`config.mk`:
```
export PLATFORM = asap7
export DESIGN_NAME = clock_step_controller
export DESIGN_NICKNAME = d
export VERILOG_FILES = /design/src/rtl/clk_ctrl_pkg.sv /design/src/rtl/tick_divider.sv /design/src/rtl/clock_step_controller.sv
export SDC_FILE = /design/constraint.sdc
export NUM_CORES = 1
export LEC_CHECK = 0
export BUFFER_PORTS_ARGS = -buffer_cell BUFx2_ASAP7_75t_R
export CAP_MARGIN = 20
export CORE_MARGIN = 1.2
export CORE_UTILIZATION = 44
export CORNER = TC
export CTS_CLUSTER_SIZE = 20
export DETAILED_ROUTE_END_ITERATION = 10
export PLACE_DENSITY = 0.79
export SLEW_MARGIN = 20
export SYNTH_ARGS = -nofsm -noshare
export SYNTH_HDL_FRONTEND = slang
export SYNTH_SLANG_ARGS = --single-unit
```
`constraint.sdc`:
```
# times in ps, capacitances in fF
create_clock -name clk -period 740 [get_ports clk]
set_input_delay 37 -clock clk [delete_from_list [all_inputs] [get_ports clk]]
set_output_delay 37 -clock clk [all_outputs]
set_load 2 [all_outputs]
```
`src/rtl/clk_ctrl_pkg.sv`:
```
// Shared types and default parameters for the clock/step controller.
// The state encoding is visible on the debug port, so keep these values stable.
package clk_ctrl_pkg;

  typedef enum logic [1:0] {
    ST_HALT  = 2'd0,
    ST_RUN   = 2'd1,
    ST_STEP  = 2'd2,
    ST_BREAK = 2'd3
  } state_e;

  localparam int DEF_ADDR_W = 8;
  localparam int DEF_NUM_BP = 4;
  localparam int DEF_CNT_W  = 16;
  localparam int DEF_DIV_W  = 24;

  // A breakpoint index needs at least one bit, even when there is a single comparator.
  function automatic int idx_width(input int n);
    return (n > 1) ? $clog2(n) : 1;
  endfunction

endpackage

```
`src/rtl/tick_divider.sv`:
```
// Run-rate prescaler: asserts tick once every div+1 clocks while clear is low.
// A counter left above a newly lowered div wraps to 0 without ticking.
module tick_divider #(
  parameter int DIV_W = 24
) (
  input  logic             clk,
  input  logic             rst,
  input  logic             clear,
  input  logic [DIV_W-1:0] div,
  output logic             tick
);

  logic [DIV_W-1:0] cnt_q, cnt_d;

  always_comb begin
    tick  = !clear && (cnt_q == div);
    cnt_d = (clear || (cnt_q >= div)) ? '0 : cnt_q + DIV_W'(1);
  end

  always_ff @(posedge clk) begin
    if (rst) begin
      cnt_q <= '0;
    end else begin
      cnt_q <= cnt_d;
    end
  end

endmodule

```
`src/rtl/clock_step_controller.sv`:
```
// Debug clock controller: gates a CPU clock-enable for free run, counted step
// bursts and hardware breakpoints, and counts every enable pulse it issues.
module clock_step_controller
  import clk_ctrl_pkg::*;
#(
  parameter  int ADDR_W = DEF_ADDR_W,
  parameter  int NUM_BP = DEF_NUM_BP,
  parameter  int CNT_W  = DEF_CNT_W,
  parameter  int DIV_W  = DEF_DIV_W,
  localparam int IDX_W  = idx_width(NUM_BP)
) (
  input  logic                          clk,
  input  logic                          rst,
  input  logic                          run_en,
  input  logic                          step,
  input  logic [CNT_W-1:0]              step_count,
  input  logic [DIV_W-1:0]              div,
  input  logic [ADDR_W-1:0]             pc,
  input  logic [NUM_BP-1:0][ADDR_W-1:0] bp_addr,
  input  logic [NUM_BP-1:0]             bp_valid,
  input  logic                          cycle_clr,
  output logic                          core_en,
  output state_e                        state,
  output logic                          bp_hit,
  output logic [IDX_W-1:0]              bp_index,
  output logic [CNT_W-1:0]              cycle_count
);

  state_e           state_q, state_d;
  logic             step_prev_q, step_prev_d;
  logic             step_arm_q, step_arm_d;
  logic             step_req_q, step_req_d;
  logic             first_q, first_d;
  logic             core_en_q, core_en_d;
  logic [IDX_W-1:0] bp_index_q, bp_index_d;
  logic [CNT_W-1:0] remaining_q, remaining_d;
  logic [CNT_W-1:0] cycle_count_q, cycle_count_d;

  logic             active, tick, fire, bp_match;
  logic [IDX_W-1:0] match_idx;
  logic [CNT_W-1:0] step_load;

  // The arm flag only sets once step has been seen low, so a step held
  // through reset cannot masquerade as a fresh rising edge.
  always_comb begin
    step_prev_d = step;
    step_arm_d  = step_arm_q | ~step;
    step_req_d  = step & ~step_prev_q & step_arm_q;
  end

  assign active    = (state_q == ST_RUN) || (state_q == ST_STEP);
  assign step_load = (step_count == '0) ? CNT_W'(1) : step_count;

  tick_divider #(.DIV_W(DIV_W)) u_tick_divider (
    .clk   (clk),
    .rst   (rst),
    .clear (~active),
    .div   (div),
    .tick  (tick)
  );

  // Scan downwards so the lowest matching comparator is the one reported.
  always_comb begin
    bp_match  = 1'b0;
    match_idx = '0;
    for (int i = NUM_BP - 1; i >= 0; i--) begin
      if (bp_valid[i] && (bp_addr[i] == pc)) begin
        bp_match  = 1'b1;
        match_idx = IDX_W'(i);
      end
    end
  end

  always_ff @(posedge clk) begin
    if (rst) begin
      state_q       <= ST_HALT;
      step_prev_q   <= 1'b0;
      step_arm_q    <= 1'b0;
      step_req_q    <= 1'b0;
      first_q       <= 1'b1;
      core_en_q     <= 1'b0;
      bp_index_q    <= '0;
      remaining_q   <= '0;
      cycle_count_q <= '0;
    end else begin
      state_q       <= state_d;
      step_prev_q   <= step_prev_d;
      step_arm_q    <= step_arm_d;
      step_req_q    <= step_req_d;
      first_q       <= first_d;
      core_en_q     <= core_en_d;
      bp_index_q    <= bp_index_d;
      remaining_q   <= remaining_d;
      cycle_count_q <= cycle_count_d;
    end
  end

  always_comb begin
    state_d     = state_q;
    remaining_d = remaining_q;
    first_d     = first_q;
    bp_index_d  = bp_index_q;
    fire        = 1'b0;
    case (state_q)
      ST_HALT: begin
        first_d = 1'b1;
        if (run_en) begin
          state_d = ST_RUN;
        end else if (step_req_q) begin
          state_d     = ST_STEP;
          remaining_d = step_load;
        end
      end
      ST_RUN: begin
        if (!run_en) begin
          state_d = ST_HALT;
        end else if (tick) begin
          first_d = 1'b0;
          if (bp_match && !first_q) begin
            state_d    = ST_BREAK;
            bp_index_d = match_idx;
          end else begin
            fire = 1'b1;
          end
        end
      end
      ST_STEP: begin
        if (tick) begin
          first_d = 1'b0;
          if (bp_match && !first_q) begin
            state_d    = ST_BREAK;
            bp_index_d = match_idx;
          end else begin
            fire        = 1'b1;
            remaining_d = remaining_q - CNT_W'(1);
            if (remaining_q <= CNT_W'(1)) state_d = ST_HALT;
          end
        end
      end
      ST_BREAK: begin
        first_d = 1'b1;
        if (step_req_q) begin
          state_d     = ST_STEP;
          remaining_d = step_load;
        end else if (!run_en) begin
          state_d = ST_HALT;
        end
      end
      default: state_d = ST_HALT;
    endcase
    core_en_d     = fire;
    cycle_count_d = cycle_clr ? '0 : cycle_count_q + CNT_W'(fire);
  end

  always_comb begin
    core_en     = core_en_q;
    state       = state_q;
    bp_hit      = (state_q == ST_BREAK);
    bp_index    = bp_index_q;
    cycle_count = cycle_count_q;
  end

endmodule

```
==> results.py, run 1 <==
metrics = {
    "drt": {
        "drt_iter0_drc": 101,
        "dr_wl_m3_um": 647,
        "routedWlPerCell_um": 1.91,
        "antenna_left": 0,
        "detail_route.first_pass.iterations": 4,
        "drt_wl_total_mm": 1.33,
        "viasPerCell": 7.17,
        "wl_m2_um": 488,
        "post-route-drc-count": 0,
        "m4WireLength_um": 96,
        "vias": 4963,
    },
    "timing": {
        "setup-violations-final": 0,
        "timing.setup.tns_ps": 0,
        "hold_viol": 0,
        "layout_min_cycle_time_ps": 463,
        "rsz0062_at_grt": "no",
        "timing.fmax_mhz": 2160,
        "max-slew-margin-rel_pct": 24.0,
        "skew_ps": 4.18,
        "tightest_slew_ps": 243,
        "post-route-period-util_pct": 62.6,
        "slew_violations": 0,
    },
    "power_and_ir_drop": {
        "p_clk_share_pct": 28.0,
        "p_sw_w": 0.000133,
        "finalPower_w": 0.000393,
        "switching_share_pct": 33.8,
        "comb_power_share_pct": 37.9,
        "ir_drop_mv": 1.52,
        "p_seq_share_pct": 34.1,
        "power-per-cell-area_mw_per_mm2": 5200,
        "power_leakage_nw": 67.2,
        "internal_power_w": 0.000260,
    },
    "global_route": {
        "grt_pass1_vias": 4879,
        "grt_start_max_net_pins": 32,
        "track_usage_pct": 7.62,
        "overflow": 0,
        "grt_pass1_wl_mm": 2.12,
    },
    "synth": {
        "ys_warn_count": 1,
        "ys_types": 32,
        "async_flop_share_pct": 0,
        "ys.flop_type": "DFFHQNx1",
        "syn_area_um2": 64.0,
        "syn_avg_cell_area_um2": 0.128,
        "netlist.top_cell.by_area": "DFFHQNx1",
        "netlist_top_cells_count": "65 x DFFHQNx1, 44 x XNOR2x2, 40 x INVx1",
        "yosysMostFrequentCell": "DFFHQNx1",
        "yosys.area.top_type_share_pct": 29.6,
        "synth_area_leaders": "DFFHQNx1 30%, XNOR2x2 11%, XOR2x2 5.0%, OAI21x1 4.7%, AND3x1 4.6%",
        "syn_nets": 588,
        "ys_seq_area_share_pct": 29.6,
        "postSynthCellCount": 499,
        "synth_seq_cells": 65,
    },
    "clock_network": {
        "cts_sinks": 65,
        "cts_max_path_buffers": 2,
        "insertion_delay_ps": 64,
        "postCtsSetupBuffers": 0,
        "cts_buffers": 9,
        "cts.repair.resized": 0,
        "htreeDepth": 3,
        "cts_tree": "built",
        "root_buffer": "BUFx4",
        "path_clk_slew_ps": 25,
        "cts_hold_buf": 2,
    },
    "job": {
        "cap_violations": 0,
    },
    "setup_path": {
        "crit_type": "reg2reg",
        "required_ps": 792,
        "endpoint_kind": "register",
        "path_max_fanout": 7,
        "start_kind": "register",
        "critPathArrivalTime_ps": 515,
        "ff2ff_setup_slack_ps": 277,
    },
    "floorplan": {
        "dieArea_um2": 209,
        "initial_core_util_pct": 44.9,
        "num_rows": 44,
        "fp.dieW_um": 14.5,
        "coreArea_um2": 142,
        "io_pins": 111,
        "die_h_um": 14.5,
    },
    "finish": {
        "area_delta_synth_final_pct": 18.2,
        "drive_above_1_share_pct": 45.2,
        "final_util_pct": 53.1,
        "nNetsFinal": 688,
        "diodes": 0,
        "design_area_um2": 75.6,
    },
    "worst_hold_path": {
        "holdCritPathClass": "in2reg",
    },
    "place": {
        "place_area_um2": 72.9,
        "numPortBuffers": 110,
        "gp_congestion": 0.560,
        "dp_hpwl_mm": 1.04,
    },
    "status": {
        "status": "finished clean",
    },
}
==> placed cells by master (no fill, tap or decap), types with 10 or more instances in the layout <==
| cell type | n |
|---|---|
| AND2x2 | 29 |
| AND3x1 | 34 |
| AO21x1 | 29 |
| AO32x1 | 10 |
| AOI21x1 | 11 |
| BUFx2 | 112 |
| DFFHQNx1 | 65 |
| INVx1 | 40 |
| MAJx2 | 11 |
| NAND2x1 | 19 |
| NOR2x1 | 21 |
| OA211x2 | 17 |
| OAI21x1 | 26 |
| OR2x2 | 14 |
| OR3x1 | 23 |
| OR4x1 | 19 |
| XNOR2x2 | 44 |
| XOR2x2 | 20 |
==> worst max-delay path, cell delays in order, from the launching register on <==
cell,delay [ps]
DFFHQNx1,77
OR4x2,66
OR4x1,52
OR3x1,47
OR5x1,65
OR3x1,46
OR3x1,42
XOR2x2,39
AND2x4,18
==> routing by layer <==
metal / vias to the layer above / global-route usage, % / part of all wire [%]
M7: - / 0 / 0
M6: 0 / 0 / 0
M5: 0 / 3.75 / 7.0
M4: 89 / 2.54 / 7.2
M3: 286 / 15.4 / 49
M2: 2621 / 15.5 / 37
M1: 1967 / - / -
==> through the flow <==
stage / hold WS, ps / worst slack, ps / std cells
3_5_place_dp: 51.2 / 279 / 674
6_report: 2.94 / 277 / 692
4_1_cts: 0.942 / 279 / 692
3_3_place_gp: 50.3 / 287 / 674
2_1_floorplan: 34.0 / 306 / 499
5_1_grt: 0.830 / 267 / 692
==> layout make-up <==
| cell class | count | area, um^2 |
|---|---|---|
| Clock buffer | 14 | 2.41 |
| Clock inverter | 2 | 0.204 |
| Fill cell | 745 | 66.8 |
| Inverter | 40 | 1.75 |
| Multi-Input combinational cell | 371 | 41.6 |
| Sequential cell | 65 | 19.0 |
| Tap cell | 88 | 2.57 |
| Timing Repair Buffer | 112 | 8.16 |
==> logic make-up (layout without fill, tap and decap cells) <==
family	count (synthesis)	in the layout	synth area share, %
xor gates and xnor gates	64	64	16.0
and+or+nand+nor	183	183	26.5
DFF	65	65	29.6
adders and majority gates	11	11	2.26
AOI/OAI and AO/OA	113	113	20.1
buffers and inverters	63	168	5.40
==> path summary, 6_finish.rpt <==
path | start | to | cells after the start
setup reg to reg | u_tick_divider.cnt_q[1]$_SDFF_PP0_ | u_tick_divider.cnt_q[22]$_SDFF_PP0_ | 8
setup / recovery | u_tick_divider.cnt_q[1]$_SDFF_PP0_ | u_tick_divider.cnt_q[22]$_SDFF_PP0_ | 8
hold / removal | step_count[12] | remaining_q[12]$_SDFFE_PP0P_ | 3
hold reg to reg | step_prev_q$_SDFF_PP0_ | step_req_q$_SDFF_PP0_ | 1
==> flip-flops by register name, indices dropped and copies added (netlist names), 2 cells and up <==
| signal | count |
|---|---|
| u_tick_divider.cnt_q | 24 |
| cycle_count | 16 |
| remaining_q | 16 |
| bp_index | 2 |
| state | 2 |
==> power by group through the flow <==
stage / Sequential (W) / Clock [W] / Combinational [W]
floorplan: 0.000132 / 0 / 0.000136
global placement: 0.000138 / 0 / 0.000145
detailed placement: 0.000138 / 0 / 0.000147
CTS: 0.000134 / 0.000111 / 0.000148
global route: 0.000135 / 0.000114 / 0.000154
finish: 0.000134 / 0.000110 / 0.000149
Power figures use the tool's default switching activity.
==> inputs of run 2 (changes only) <==
--- a/config.mk
+++ b/config.mk
@@ -5,6 +5,7 @@
 export SDC_FILE = /design/constraint.sdc
 export NUM_CORES = 1
 export LEC_CHECK = 0
+export ABC_AREA = 1
 export BUFFER_PORTS_ARGS = -buffer_cell BUFx2_ASAP7_75t_R
 export CAP_MARGIN = 20
 export CORE_MARGIN = 1.2
@@ -12,7 +13,7 @@
 export CORNER = TC
 export CTS_CLUSTER_SIZE = 20
 export DETAILED_ROUTE_END_ITERATION = 10
-export PLACE_DENSITY = 0.79
+export PLACE_DENSITY = 0.78
 export SLEW_MARGIN = 20
 export SYNTH_ARGS = -nofsm -noshare
 export SYNTH_HDL_FRONTEND = slang
==> constraint.sdc (replaced) <==
# times in ps, capacitances in fF
create_clock -name clk -period 460 [get_ports clk]
set_input_delay 23 -clock clk [delete_from_list [all_inputs] [get_ports clk]]
set_output_delay 23 -clock clk [all_outputs]
set_load 2 [all_outputs]
==> results.py, run 2 <==
metrics = {
    "status": {
        "status": "finished clean",
    },
    "place": {
        "dp_slack_ps": 84.2,
        "gp_congestion": 0.548,
        "dp_hpwl_mm": 1.20,
        "numPortBuffers": 110,
        "place_area_um2": 82.3,
    },
    "floorplan": {
        "num_rows": 47,
        "fp.dieW_um": 15.3,
        "initial_core_util_pct": 44.9,
        "io_pins": 111,
        "coreArea_um2": 163,
        "dieArea_um2": 234,
        "die_h_um": 15.3,
    },
    "power_and_ir_drop": {
        "p_sw_w": 0.000267,
        "power-per-cell-area_mw_per_mm2": 8230,
        "internal_power_w": 0.000433,
        "switching_share_pct": 38.1,
        "ir_drop_mv": 3.08,
        "p_seq_share_pct": 31.9,
        "power_leakage_nw": 70.4,
        "p_clk_share_pct": 19.2,
        "comb_power_share_pct": 48.8,
    },
    "clock_network": {
        "cts_buffers": 9,
        "root_buffer": "BUFx4",
        "insertion_delay_ps": 64,
        "path_clk_slew_ps": 22,
        "postCtsSetupBuffers": 0,
        "htreeDepth": 3,
        "cts_max_path_buffers": 2,
        "cts_tree": "built",
        "cts_sinks": 65,
    },
    "global_route": {
        "use_m4_pct": 3.07,
        "track_usage_pct": 7.64,
        "use_m2_pct": 14.9,
        "grt_pass1_vias": 5364,
        "grt.busiest_layer": "M3",
        "use_m3_pct": 15.6,
        "grt_start_max_net_pins": 23,
        "overflow": 0,
        "grt_pass1_wl_mm": 2.31,
    },
    "synth": {
        "ys_seq_area_share_pct": 25.9,
        "netlist_top_cells_count": "77 x INVx1, 74 x NAND2x1, 65 x DFFHQNx1",
        "synth_seq_cells": 65,
        "ys.flop_type": "DFFHQNx1",
        "syn_nets": 696,
        "syn_area_um2": 73.3,
        "yosys.area.top_type_share_pct": 25.9,
        "async_flop_share_pct": 0,
        "netlist.top_cell.by_area": "DFFHQNx1",
        "synth_area_leaders": "DFFHQNx1 26%, NAND2x1 8.8%, XOR2x2 6.6%, NOR2x1 6.3%, AND3x1 4.9%",
        "syn_avg_cell_area_um2": 0.121,
        "yosysMostFrequentCell": "INVx1",
        "ys_types": 43,
        "postSynthCellCount": 607,
        "ys_warn_count": 1,
    },
    "finish": {
        "design_area_um2": 85.0,
        "largest_reg_flops": 24,
        "multi_input_area_um2": 48.5,
        "final_cell_mix": "122 x BUFx2, 77 x INVx1, 74 x NAND2x1, 65 x DFFHQNx1, 53 x NOR2x1",
        "area_delta_synth_final_pct": 16.0,
        "seq_area_um2": 19.0,
        "nNetsFinal": 811,
        "top_register": "u_tick_divider.cnt_q",
        "final_util_pct": 52.1,
        "drive_above_1_share_pct": 38.3,
        "nFillCells": 872,
        "diodes": 0,
        "mostFrequentLayoutCell": "BUFx2",
    },
    "timing": {
        "slew_violations": 0,
        "setup-violations-final": 0,
        "skew_ps": 4.31,
        "post-route-period-util_pct": 82.6,
        "hold_viol": 0,
        "rsz0062_at_grt": "no",
        "tightest_slew_ps": 121,
        "final.setup.worst_slack_ps": 80.2,
        "timing.setup.tns_ps": 0,
        "max-slew-margin-rel_pct": 62.2,
        "timing.fmax_mhz": 2630,
        "layout_min_cycle_time_ps": 380,
    },
    "drt": {
        "drt_iter0_drc": 74,
        "antenna_left": 0,
        "viasPerCell": 6.41,
        "routedWlPerCell_um": 1.74,
        "detail_route.first_pass.iterations": 4,
        "post-route-drc-count": 0,
        "drt_wl_total_mm": 1.43,
        "vias": 5253,
    },
    "setup_path": {
        "crit_type": "reg2reg",
        "path_max_fanout": 22,
        "start_kind": "register",
        "endpoint_kind": "register",
        "required_ps": 519,
        "critPathArrivalTime_ps": 439,
    },
    "worst_hold_path": {
        "holdCritPathClass": "in2reg",
    },
    "job": {
        "cap_violations": 0,
    },
}
[run 2: cell types whose count changed after synthesis, sizes merged, moves of 12 or more]
cell and change:
NAND2 +62, INV +45, NOR2 +43, OA21 +26
XNOR2 -21, OAI21 -14, OR2 -12, XOR2 +12
[run 2: power groups by stage]
stage	combinational [W]	sequential, W	clock (W)
2_1_floorplan	0.000301	0.000224	0
3_3_place_gp	0.000334	0.000230	0
3_5_place_dp	0.000340	0.000230	0
4_1_cts	0.000342	0.000223	0.000137
5_1_grt	0.000360	0.000224	0.000142
6_report	0.000342	0.000223	0.000135
[run 2: metal layers]
| layer | part of all wire (%) | routed length [um] | vias to the layer above |
|---|---|---|---|
| M6 | 0 | 0 | 0 |
| M7 | 0 | 0 | - |
| M5 | 8.3 | 118 | 0 |
| M2 | 36 | 518 | 2742 |
| M3 | 48 | 679 | 236 |
| M4 | 7.8 | 112 | 90 |
| M1 | - | - | 2185 |
[run 2: worst paths after layout]
kind,startpoint,end,slack (ps),cells after the start
max reg2reg,u_tick_divider.cnt_q[14]$_SDFF_PP0_,remaining_q[5]$_SDFFE_PP0P_,80,12
max,u_tick_divider.cnt_q[14]$_SDFF_PP0_,remaining_q[5]$_SDFFE_PP0P_,80,12
min,step_count[4],remaining_q[4]$_SDFFE_PP0P_,6,3
min reg2reg,first_q$_SDFFE_PP1P_,first_q$_SDFFE_PP1P_,54,1
[run 2: critical path, stage by stage, from the launching register on]
cell and delay (ps):
DFFHQNx1 83, XNOR2x1 38, INVx1 14, NAND2x1 13
NOR2x1 18, NAND3x1 18, NOR2x1 20, NAND2x1 19
AO21x1 27, NOR2x2 26, INVx3 43, NAND2x1 13
OA211x2 37
[run 2: cell type report]
cell class / instances / share of cell area, %
multi-input combinational: 437 / 57.0
tap: 94 / 3.22
clock inverter: 3 / 0.291
inverter: 85 / 4.54
timing repair buffer: 124 / 10.7
clock buffer: 12 / 1.92
sequential: 65 / 22.3
[run 2: kinds of logic (layout without fill, tap and decap cells)]
group	Yosys count	in the layout	synth area share, %
XOR/XNOR	55	55	12.3
buffers and inverters	105	224	7.96
flip-flops	65	65	25.9
AND/OR/NAND/NOR	266	266	36.7
AO/OA/AOI/OAI	116	116	17.2
[run 2: per-stage QoR]
stage | power (W) | hold slack, ps | std cells
CTS | 0.000702 | 0.121 | 817
detailed placement | 0.000570 | 49.6 | 794
finish | 0.000700 | 6.47 | 820
global route | 0.000726 | 0.548 | 820
global placement | 0.000564 | 48.9 | 794
floorplan | 0.000525 | 29.6 | 607
[run 2: timing repair]
item / in CTS / in global routing
hold buffers: 8 / 3
resized for setup: 0 / 0
endpoints found under the hold margin: 7 / 3
